===== config.mk =====
export PLATFORM = ihp-sg13g2
export DESIGN_NAME = alu_mdu_seq_flat
export DESIGN_NICKNAME = d
export VERILOG_FILES = /design/src/rtl/riscv_pkg.sv /design/src/rtl/alu_mdu_seq_if.sv /design/src/rtl/mdu_step.sv /design/src/rtl/alu_mdu_seq.sv /design/src/flat_wrapper.sv
export SDC_FILE = /design/constraint.sdc
export NUM_CORES = 1
export LEC_CHECK = 0
export ABC_AREA = 1
export BUFFER_PORTS_ARGS = -buffer_cell sg13g2_buf_4
export CAP_MARGIN = 20
export CORE_MARGIN = 20
export CORE_UTILIZATION = 25
export CTS_CLUSTER_DIAMETER = 40
export DETAILED_ROUTE_END_ITERATION = 12
export GPL_TIMING_DRIVEN = 0
export PLACE_DENSITY_LB_ADDON = 0.12
export SLEW_MARGIN = 20
export SYNTH_ARGS = -nofsm -noshare
export SYNTH_HDL_FRONTEND = slang
export SYNTH_SLANG_ARGS = --single-unit

===== constraint.sdc =====
create_clock -name clk -period 9.9 [get_ports clk]
set_clock_uncertainty 0.1 [all_clocks]
set_input_delay 1.485 -clock clk [delete_from_list [all_inputs] [get_ports clk]]
set_output_delay 1.485 -clock clk [all_outputs]
set_load 0.03 [all_outputs]

===== src/rtl/riscv_pkg.sv =====
// Shared EX-stage encodings: ALU control codes, MDU op codes and the
// iterative sequencer's state type.
package riscv_pkg;

  localparam logic [3:0] ALU_ADD  = 4'b0000;
  localparam logic [3:0] ALU_SUB  = 4'b0001;
  localparam logic [3:0] ALU_SLL  = 4'b0010;
  localparam logic [3:0] ALU_SLT  = 4'b0011;
  localparam logic [3:0] ALU_SLTU = 4'b0100;
  localparam logic [3:0] ALU_XOR  = 4'b0101;
  localparam logic [3:0] ALU_SRL  = 4'b0110;
  localparam logic [3:0] ALU_SRA  = 4'b0111;
  localparam logic [3:0] ALU_OR   = 4'b1000;
  localparam logic [3:0] ALU_AND  = 4'b1001;

  localparam logic [1:0] MDU_MUL  = 2'b00;
  localparam logic [1:0] MDU_DIVU = 2'b01;
  localparam logic [1:0] MDU_REMU = 2'b10;

  typedef enum logic [1:0] {
    IDLE = 2'b00,
    RUN  = 2'b01,
    DONE = 2'b10
  } state_t;

  // Reserved op 2'b11 runs as MUL, so only the two divide codes count here.
  function automatic logic mdu_is_div(input logic [1:0] op);
    return (op == MDU_DIVU) || (op == MDU_REMU);
  endfunction

endpackage


===== src/rtl/alu_mdu_seq_if.sv =====
// Bundle between the EX stage (requester plus shared ALU) and the MDU sequencer.
// Handshake: start is sampled only while busy=0; flush wins over start; done is a
// one-cycle pulse with result valid in that cycle, and result holds until the next
// accepted start.
interface alu_mdu_seq_if
  import riscv_pkg::*;
#(
  parameter int WIDTH = 32
);
  logic             start;
  logic [1:0]       op;
  logic [WIDTH-1:0] src_a;
  logic [WIDTH-1:0] src_b;
  logic             flush;
  logic             busy;
  logic             done;
  logic [WIDTH-1:0] result;
  logic [WIDTH-1:0] alu_a;
  logic [WIDTH-1:0] alu_b;
  logic [3:0]       alu_ctrl;
  logic [WIDTH-1:0] alu_out;
  state_t           state;

  modport slave (
    input  start, op, src_a, src_b, flush, alu_out,
    output busy, done, result, alu_a, alu_b, alu_ctrl, state
  );

  modport master (
    output start, op, src_a, src_b, flush, alu_out,
    input  busy, done, result, alu_a, alu_b, alu_ctrl, state
  );

endinterface


===== src/rtl/mdu_step.sv =====
// One radix-2 iteration: shift-add multiply or restoring unsigned divide.
// x = acc/rem, y = mcand/divisor, z = mplier/quo.
module mdu_step
  import riscv_pkg::*;
#(
  parameter int WIDTH = 32
) (
  input  logic             is_div,
  input  logic [WIDTH-1:0] x,
  input  logic [WIDTH-1:0] y,
  input  logic [WIDTH-1:0] z,
  input  logic [WIDTH-1:0] alu_out,
  output logic [WIDTH-1:0] alu_a,
  output logic [WIDTH-1:0] alu_b,
  output logic [3:0]       alu_ctrl,
  output logic [WIDTH-1:0] x_next,
  output logic [WIDTH-1:0] y_next,
  output logic [WIDTH-1:0] z_next
);

  logic [WIDTH-1:0] rs;
  logic             carry;
  logic             take;

  always_comb begin
    rs       = {x[WIDTH-2:0], z[WIDTH-1]};
    carry    = x[WIDTH-1];
    // The bit shifted out of rem is the implicit MSB of the partial remainder.
    take     = carry || (rs >= y);
    alu_a    = x;
    alu_b    = y;
    alu_ctrl = ALU_ADD;
    x_next   = z[0] ? alu_out : x;
    y_next   = y << 1;
    z_next   = z >> 1;
    if (is_div) begin
      alu_a    = rs;
      alu_b    = y;
      alu_ctrl = ALU_SUB;
      x_next   = take ? alu_out : rs;
      y_next   = y;
      z_next   = {z[WIDTH-2:0], take};
    end
  end

endmodule


===== src/rtl/alu_mdu_seq.sv =====
// Iterative MUL/DIVU/REMU sequencer that borrows the EX-stage ALU for one
// add or subtract per cycle, WIDTH cycles per operation.
module alu_mdu_seq
  import riscv_pkg::*;
#(
  parameter int WIDTH = 32,
  parameter int CNT_W = 5
) (
  input  logic          clk,
  input  logic          reset,
  alu_mdu_seq_if.slave  bus
);

  localparam logic [CNT_W-1:0] CNT_LAST = CNT_W'(WIDTH - 1);

  state_t           state;
  state_t           state_next;
  logic [CNT_W-1:0] cnt;
  logic [1:0]       op_q;
  logic [WIDTH-1:0] x_q;
  logic [WIDTH-1:0] y_q;
  logic [WIDTH-1:0] z_q;
  logic [WIDTH-1:0] result_q;

  logic             op_div;
  logic             div_zero;
  logic             accept;
  logic [WIDTH-1:0] step_a;
  logic [WIDTH-1:0] step_b;
  logic [3:0]       step_ctrl;
  logic [WIDTH-1:0] x_next;
  logic [WIDTH-1:0] y_next;
  logic [WIDTH-1:0] z_next;

  assign op_div   = mdu_is_div(bus.op);
  assign div_zero = op_div && (bus.src_b == '0);
  assign accept   = (state == IDLE) && bus.start && !bus.flush;

  mdu_step #(.WIDTH(WIDTH)) u_step (
    .is_div   (mdu_is_div(op_q)),
    .x        (x_q),
    .y        (y_q),
    .z        (z_q),
    .alu_out  (bus.alu_out),
    .alu_a    (step_a),
    .alu_b    (step_b),
    .alu_ctrl (step_ctrl),
    .x_next   (x_next),
    .y_next   (y_next),
    .z_next   (z_next)
  );

  always_ff @(posedge clk or posedge reset) begin
    if (reset) state <= IDLE;
    else       state <= state_next;
  end

  always_comb begin
    state_next   = state;
    bus.busy     = 1'b0;
    bus.done     = 1'b0;
    bus.alu_a    = '0;
    bus.alu_b    = '0;
    bus.alu_ctrl = ALU_ADD;
    unique case (state)
      IDLE: begin
        if (accept) state_next = div_zero ? DONE : RUN;
      end
      RUN: begin
        bus.busy     = 1'b1;
        bus.alu_a    = step_a;
        bus.alu_b    = step_b;
        bus.alu_ctrl = step_ctrl;
        if (cnt == CNT_LAST) state_next = DONE;
      end
      DONE: begin
        bus.busy   = 1'b1;
        bus.done   = 1'b1;
        state_next = IDLE;
      end
      default: state_next = IDLE;
    endcase
    if (bus.flush) state_next = IDLE;
  end

  always_ff @(posedge clk or posedge reset) begin
    if (reset) begin
      cnt      <= '0;
      op_q     <= MDU_MUL;
      x_q      <= '0;
      y_q      <= '0;
      z_q      <= '0;
      result_q <= '0;
    end else if (accept) begin
      cnt  <= '0;
      op_q <= bus.op;
      x_q  <= '0;
      y_q  <= op_div ? bus.src_b : bus.src_a;
      z_q  <= op_div ? bus.src_a : bus.src_b;
      if (div_zero) result_q <= (bus.op == MDU_DIVU) ? '1 : bus.src_a;
    end else if ((state == RUN) && !bus.flush) begin
      cnt <= cnt + CNT_W'(1);
      x_q <= x_next;
      y_q <= y_next;
      z_q <= z_next;
      if (cnt == CNT_LAST) result_q <= (op_q == MDU_DIVU) ? z_next : x_next;
    end
  end

  assign bus.result = result_q;
  assign bus.state  = state;

endmodule


===== src/flat_wrapper.sv =====
// flat-port wrapper written by rule: the top's interface ports become plain ports
module alu_mdu_seq_flat import riscv_pkg::*;
#(
  parameter int WIDTH = 32,
  parameter int CNT_W = 5
)
  (clk, reset, bus_start, bus_op, bus_src_a, bus_src_b, bus_flush, bus_alu_out, bus_busy, bus_done, bus_result, bus_alu_a, bus_alu_b, bus_alu_ctrl, bus_state);
  alu_mdu_seq_if #(.WIDTH(WIDTH)) bus_i ();
  input  logic clk;
  input  logic reset;
  input wire logic [$bits(bus_i.start)-1:0] bus_start;
  input wire logic [$bits(bus_i.op)-1:0] bus_op;
  input wire logic [$bits(bus_i.src_a)-1:0] bus_src_a;
  input wire logic [$bits(bus_i.src_b)-1:0] bus_src_b;
  input wire logic [$bits(bus_i.flush)-1:0] bus_flush;
  input wire logic [$bits(bus_i.alu_out)-1:0] bus_alu_out;
  output wire logic [$bits(bus_i.busy)-1:0] bus_busy;
  output wire logic [$bits(bus_i.done)-1:0] bus_done;
  output wire logic [$bits(bus_i.result)-1:0] bus_result;
  output wire logic [$bits(bus_i.alu_a)-1:0] bus_alu_a;
  output wire logic [$bits(bus_i.alu_b)-1:0] bus_alu_b;
  output wire logic [$bits(bus_i.alu_ctrl)-1:0] bus_alu_ctrl;
  output wire logic [$bits(bus_i.state)-1:0] bus_state;
  assign bus_i.start = bus_start;
  assign bus_i.op = bus_op;
  assign bus_i.src_a = bus_src_a;
  assign bus_i.src_b = bus_src_b;
  assign bus_i.flush = bus_flush;
  assign bus_i.alu_out = bus_alu_out;
  assign bus_busy = bus_i.busy;
  assign bus_done = bus_i.done;
  assign bus_result = bus_i.result;
  assign bus_alu_a = bus_i.alu_a;
  assign bus_alu_b = bus_i.alu_b;
  assign bus_alu_ctrl = bus_i.alu_ctrl;
  assign bus_state = bus_i.state;
  alu_mdu_seq #(.WIDTH(WIDTH), .CNT_W(CNT_W)) u_core (.clk(clk), .reset(reset), .bus(bus_i));
endmodule

==> results.sh <==
export IMPL_ir_drop_uv=5204
export IMPL_final_cells=1921
export IMPL_synthTopCellsByArea="dfrbpq_1 (36%), nand2_2 (13%), nand2_1 (11%)"
export IMPL_viasPerCell=6.167
export IMPL_final_setup_viol_count=0
export IMPL_hp_start="u_core.cnt[2]"
export IMPL_seq_area_frac_synth_pct=35.73
export IMPL_initial_core_util_pct=25.58
export IMPL_worstPathRequired_ns=8.32
export IMPL_ant_nets=0
export IMPL_nWellTaps=0
export IMPL_path_clk_slew_ns=0.03
export IMPL_p_leak_nw=3202
export IMPL_rsz0062_at_grt="false"
export IMPL_power_density_mw_per_mm2=138.1
export IMPL_cts_root_buf="buf_8"
export IMPL_slew_violations=0
export IMPL_cap_violations=0
export IMPL_area_growth_pct=28.90
export IMPL_antenna_found_initial=0
export IMPL_yosysTopAreaCellShare_pct=35.73
export IMPL_cts_path_max_buffers=3
export IMPL_yosys_area_top_type="dfrbpq_1"
export IMPL_grt_pass1_wl_um=103900
export IMPL_nets=2016
export IMPL_post_cts_setup_buffer_count=0
export IMPL_syn_area_mm2=0.01878
export IMPL_die_h_um=314.1
export IMPL_grt_pass1_vias=12293
export IMPL_portBuffers=202
export IMPL_diodes=0
export IMPL_drt_wl_total_um=74840
export IMPL_insertion_delay_ns=0.38
export IMPL_htree_levels=5
export IMPL_wire_per_inst_um=38.96
export IMPL_cp_start_kind="register"
export IMPL_yosys_register_bits=137
export IMPL_dp_cells=1863
export IMPL_violations="max-fanout violations"
export IMPL_reg2reg_slack_ns=7.45
export IMPL_ios=206
export IMPL_relSlewSlack_pct=85.11
export IMPL_cts_tree="built"
export IMPL_cts_resized_gates=0
export IMPL_drt_first_pass_iters=5
export IMPL_numCtsBuffers=49
export IMPL_grt_usage_pct=9.813
export IMPL_holdBufCountCts=0
export IMPL_tns_ns=0
export IMPL_rr_startpoint="u_core.bus.state[0]"
export IMPL_drive_gt1_share_pct=26.60
export IMPL_grt_start_max_net_pins=17
export IMPL_hold_end="u_core.cnt[2]"
export IMPL_fin_crit_ns=4.060
export IMPL_placed_area_mm2=0.02266
export IMPL_drv_fanout=1
export IMPL_finalInstanceArea_mm2=0.02421
export IMPL_finalHoldViolCount=0
export IMPL_hold_class="reg2reg"
export IMPL_fp_coreArea_mm2=0.07343
export IMPL_vias=11847
export IMPL_rows=71
export IMPL_reg2reg_to="u_core.z_q[7]"
export IMPL_status="finished, violations left"
export IMPL_hpwl_um=63230
export IMPL_fin_util_pct=32.98
export IMPL_synth_cell_type_count=32
export IMPL_crit_path_end_kind="primary output"
export IMPL_hold_depth=2
export IMPL_fillers=5050
export IMPL_die_w_um=314.1
export IMPL_yosys_warnings=1
export IMPL_max_freq_ghz=0.2463
export IMPL_drt_iter0_drc=834
export IMPL_cp_arrival_ns=2.48
export IMPL_worst_pin_slew_ns=0.3734
export IMPL_routabilityCongestion=0.5223
export IMPL_cp_max_fo=8
export IMPL_synthCells=1531
export IMPL_rr_worst_depth=13
export IMPL_cts_sinks=137
export IMPL_crit_type="reg2out"
export IMPL_syn_area_per_cell_um2=12.27
export IMPL_grt_overflow=0
export IMPL_drt_drc_violations_left=0
export IMPL_fin_crit_sh_pct=41.01
export IMPL_die_area_mm2=0.09867
export IMPL_ys_flop_type="dfrbpq_1"
cell type report:
type                            count  area, µm²  area share, %
Inverter                          146      854.6          3.529
Buffer                            111      916.3          3.784
Tie cell                            3      21.77        0.08992
Clock inverter                      9      48.99         0.2023
Multi-Input combinational cell   1136      10290          42.52
Clock buffer                       49       1504          6.212
Sequential cell                   137       6711          27.72
Timing Repair Buffer              330       3861          15.95
worst max path at each step:
| stage | from | endpoint | slack (ns) | cells after the start |
|---|---|---|---|---|
| 2_1_floorplan | reset | u_core.bus.result[0] | 5.77 | 1 |
| 3_3_place_gp | reset | u_core.x_q[19] | 4.25 | 2 |
| 3_5_place_dp | bus_flush | u_core.bus.result[18] | 6.22 | 17 |
| 4_1_cts | u_core.op_q[1] | bus_alu_a[31] | 5.83 | 11 |
| 5_1_grt | u_core.op_q[0] | bus_alu_a[31] | 5.62 | 12 |
| 6_report | u_core.op_q[0] | bus_alu_a[31] | 5.84 | 12 |
cell usage in the layout, fill, tap and decap left out:
cell type | synthesis | layout
nand4_1 | 2 | 2
and3_1 | 2 | 2
buf_8 | 4 | 37
nor3_2 | 2 | 2
a221oi_1 | 4 | 4
nor2b_2 | 1 | 1
tielo | 1 | 3
inv_1 | 131 | 140
nor4_2 | 1 | 1
nand3b_1 | 5 | 5
nand2_1 | 280 | 280
nor4_1 | 8 | 8
nand3_1 | 9 | 9
buf_16 | 0 | 16
inv_4 | 9 | 9
a21oi_2 | 1 | 1
nor2_2 | 5 | 5
nor3_1 | 8 | 8
dfrbpq_1 | 137 | 137
buf_4 | 5 | 207
inv_2 | 6 | 6
a21oi_1 | 224 | 224
a22oi_1 | 46 | 46
a21o_1 | 8 | 8
nand2_2 | 220 | 220
buf_2 | 5 | 5
xor2_1 | 2 | 2
nor2b_1 | 3 | 3
nor2_1 | 77 | 77
nand2b_1 | 35 | 35
and3_2 | 1 | 1
buf_1 | 97 | 225
o21ai_1 | 192 | 192
routing by layer:
metal	track usage [%]	routed length, µm
Metal5	0.05903	150
Metal4	0.2507	3303
Metal3	16.59	35270
Metal2	22.97	36120
critical path: stages (launching register included):
cell      delay, ns
dfrbpq_1       0.20
inv_1          0.05
nand2b_1       0.04
nand2_1        0.09
inv_2          0.14
buf_1          0.13
buf_1          0.23
buf_1          0.19
buf_1          0.24
buf_1          0.16
buf_1          0.25
a21oi_1        0.22
buf_4          0.15
power by group:
group          switching, mW  total (mW)  internal (mW)
clock network          0.235       0.720          0.482
logic                  0.909        1.41          0.497
registers              0.135        1.22           1.08
total                   1.28        3.34           2.06
through the flow:
| step | hold WS (ns) | worst slack, ns | total power [mW] |
|---|---|---|---|
| 2_1_floorplan | 0.1618 | 5.768 | 2.069 |
| 3_3_place_gp | 0.1719 | 4.250 | 2.580 |
| 3_5_place_dp | 0.1807 | 6.219 | 2.632 |
| 4_1_cts | 0.1882 | 5.833 | 3.354 |
| 5_1_grt | 0.1970 | 5.616 | 3.539 |
| 6_report | 0.1860 | 5.840 | 3.344 |
state kept, by name (all words and copies together) (netlist names):
| name | flops |
|---|---|
| u_core.bus.result | 32 |
| u_core.x_q | 32 |
| u_core.y_q | 32 |
| u_core.z_q | 32 |
| u_core.cnt | 5 |
| u_core.bus.state | 2 |
| u_core.op_q | 2 |
cell families after synthesis:
logic type | after synthesis | synth area share, %
AOI/OAI and AO/OA | 475 | 23.68
buffers and inverters | 257 | 9.428
DFF | 137 | 35.73
and+or+nand+nor | 659 | 30.97
xor gates and xnor gates | 2 | 0.1546
other | 1 | 0.03864
cell usage after synthesis, types with 9 or more instances:
cell type    n
nor2_1      77
a22oi_1     46
dfrbpq_1   137
nand2_2    220
inv_1      131
nand3_1      9
a21oi_1    224
o21ai_1    192
nand2_1    280
inv_4        9
nand2b_1    35
buf_1       97
(Power assumes the default switching activity.)
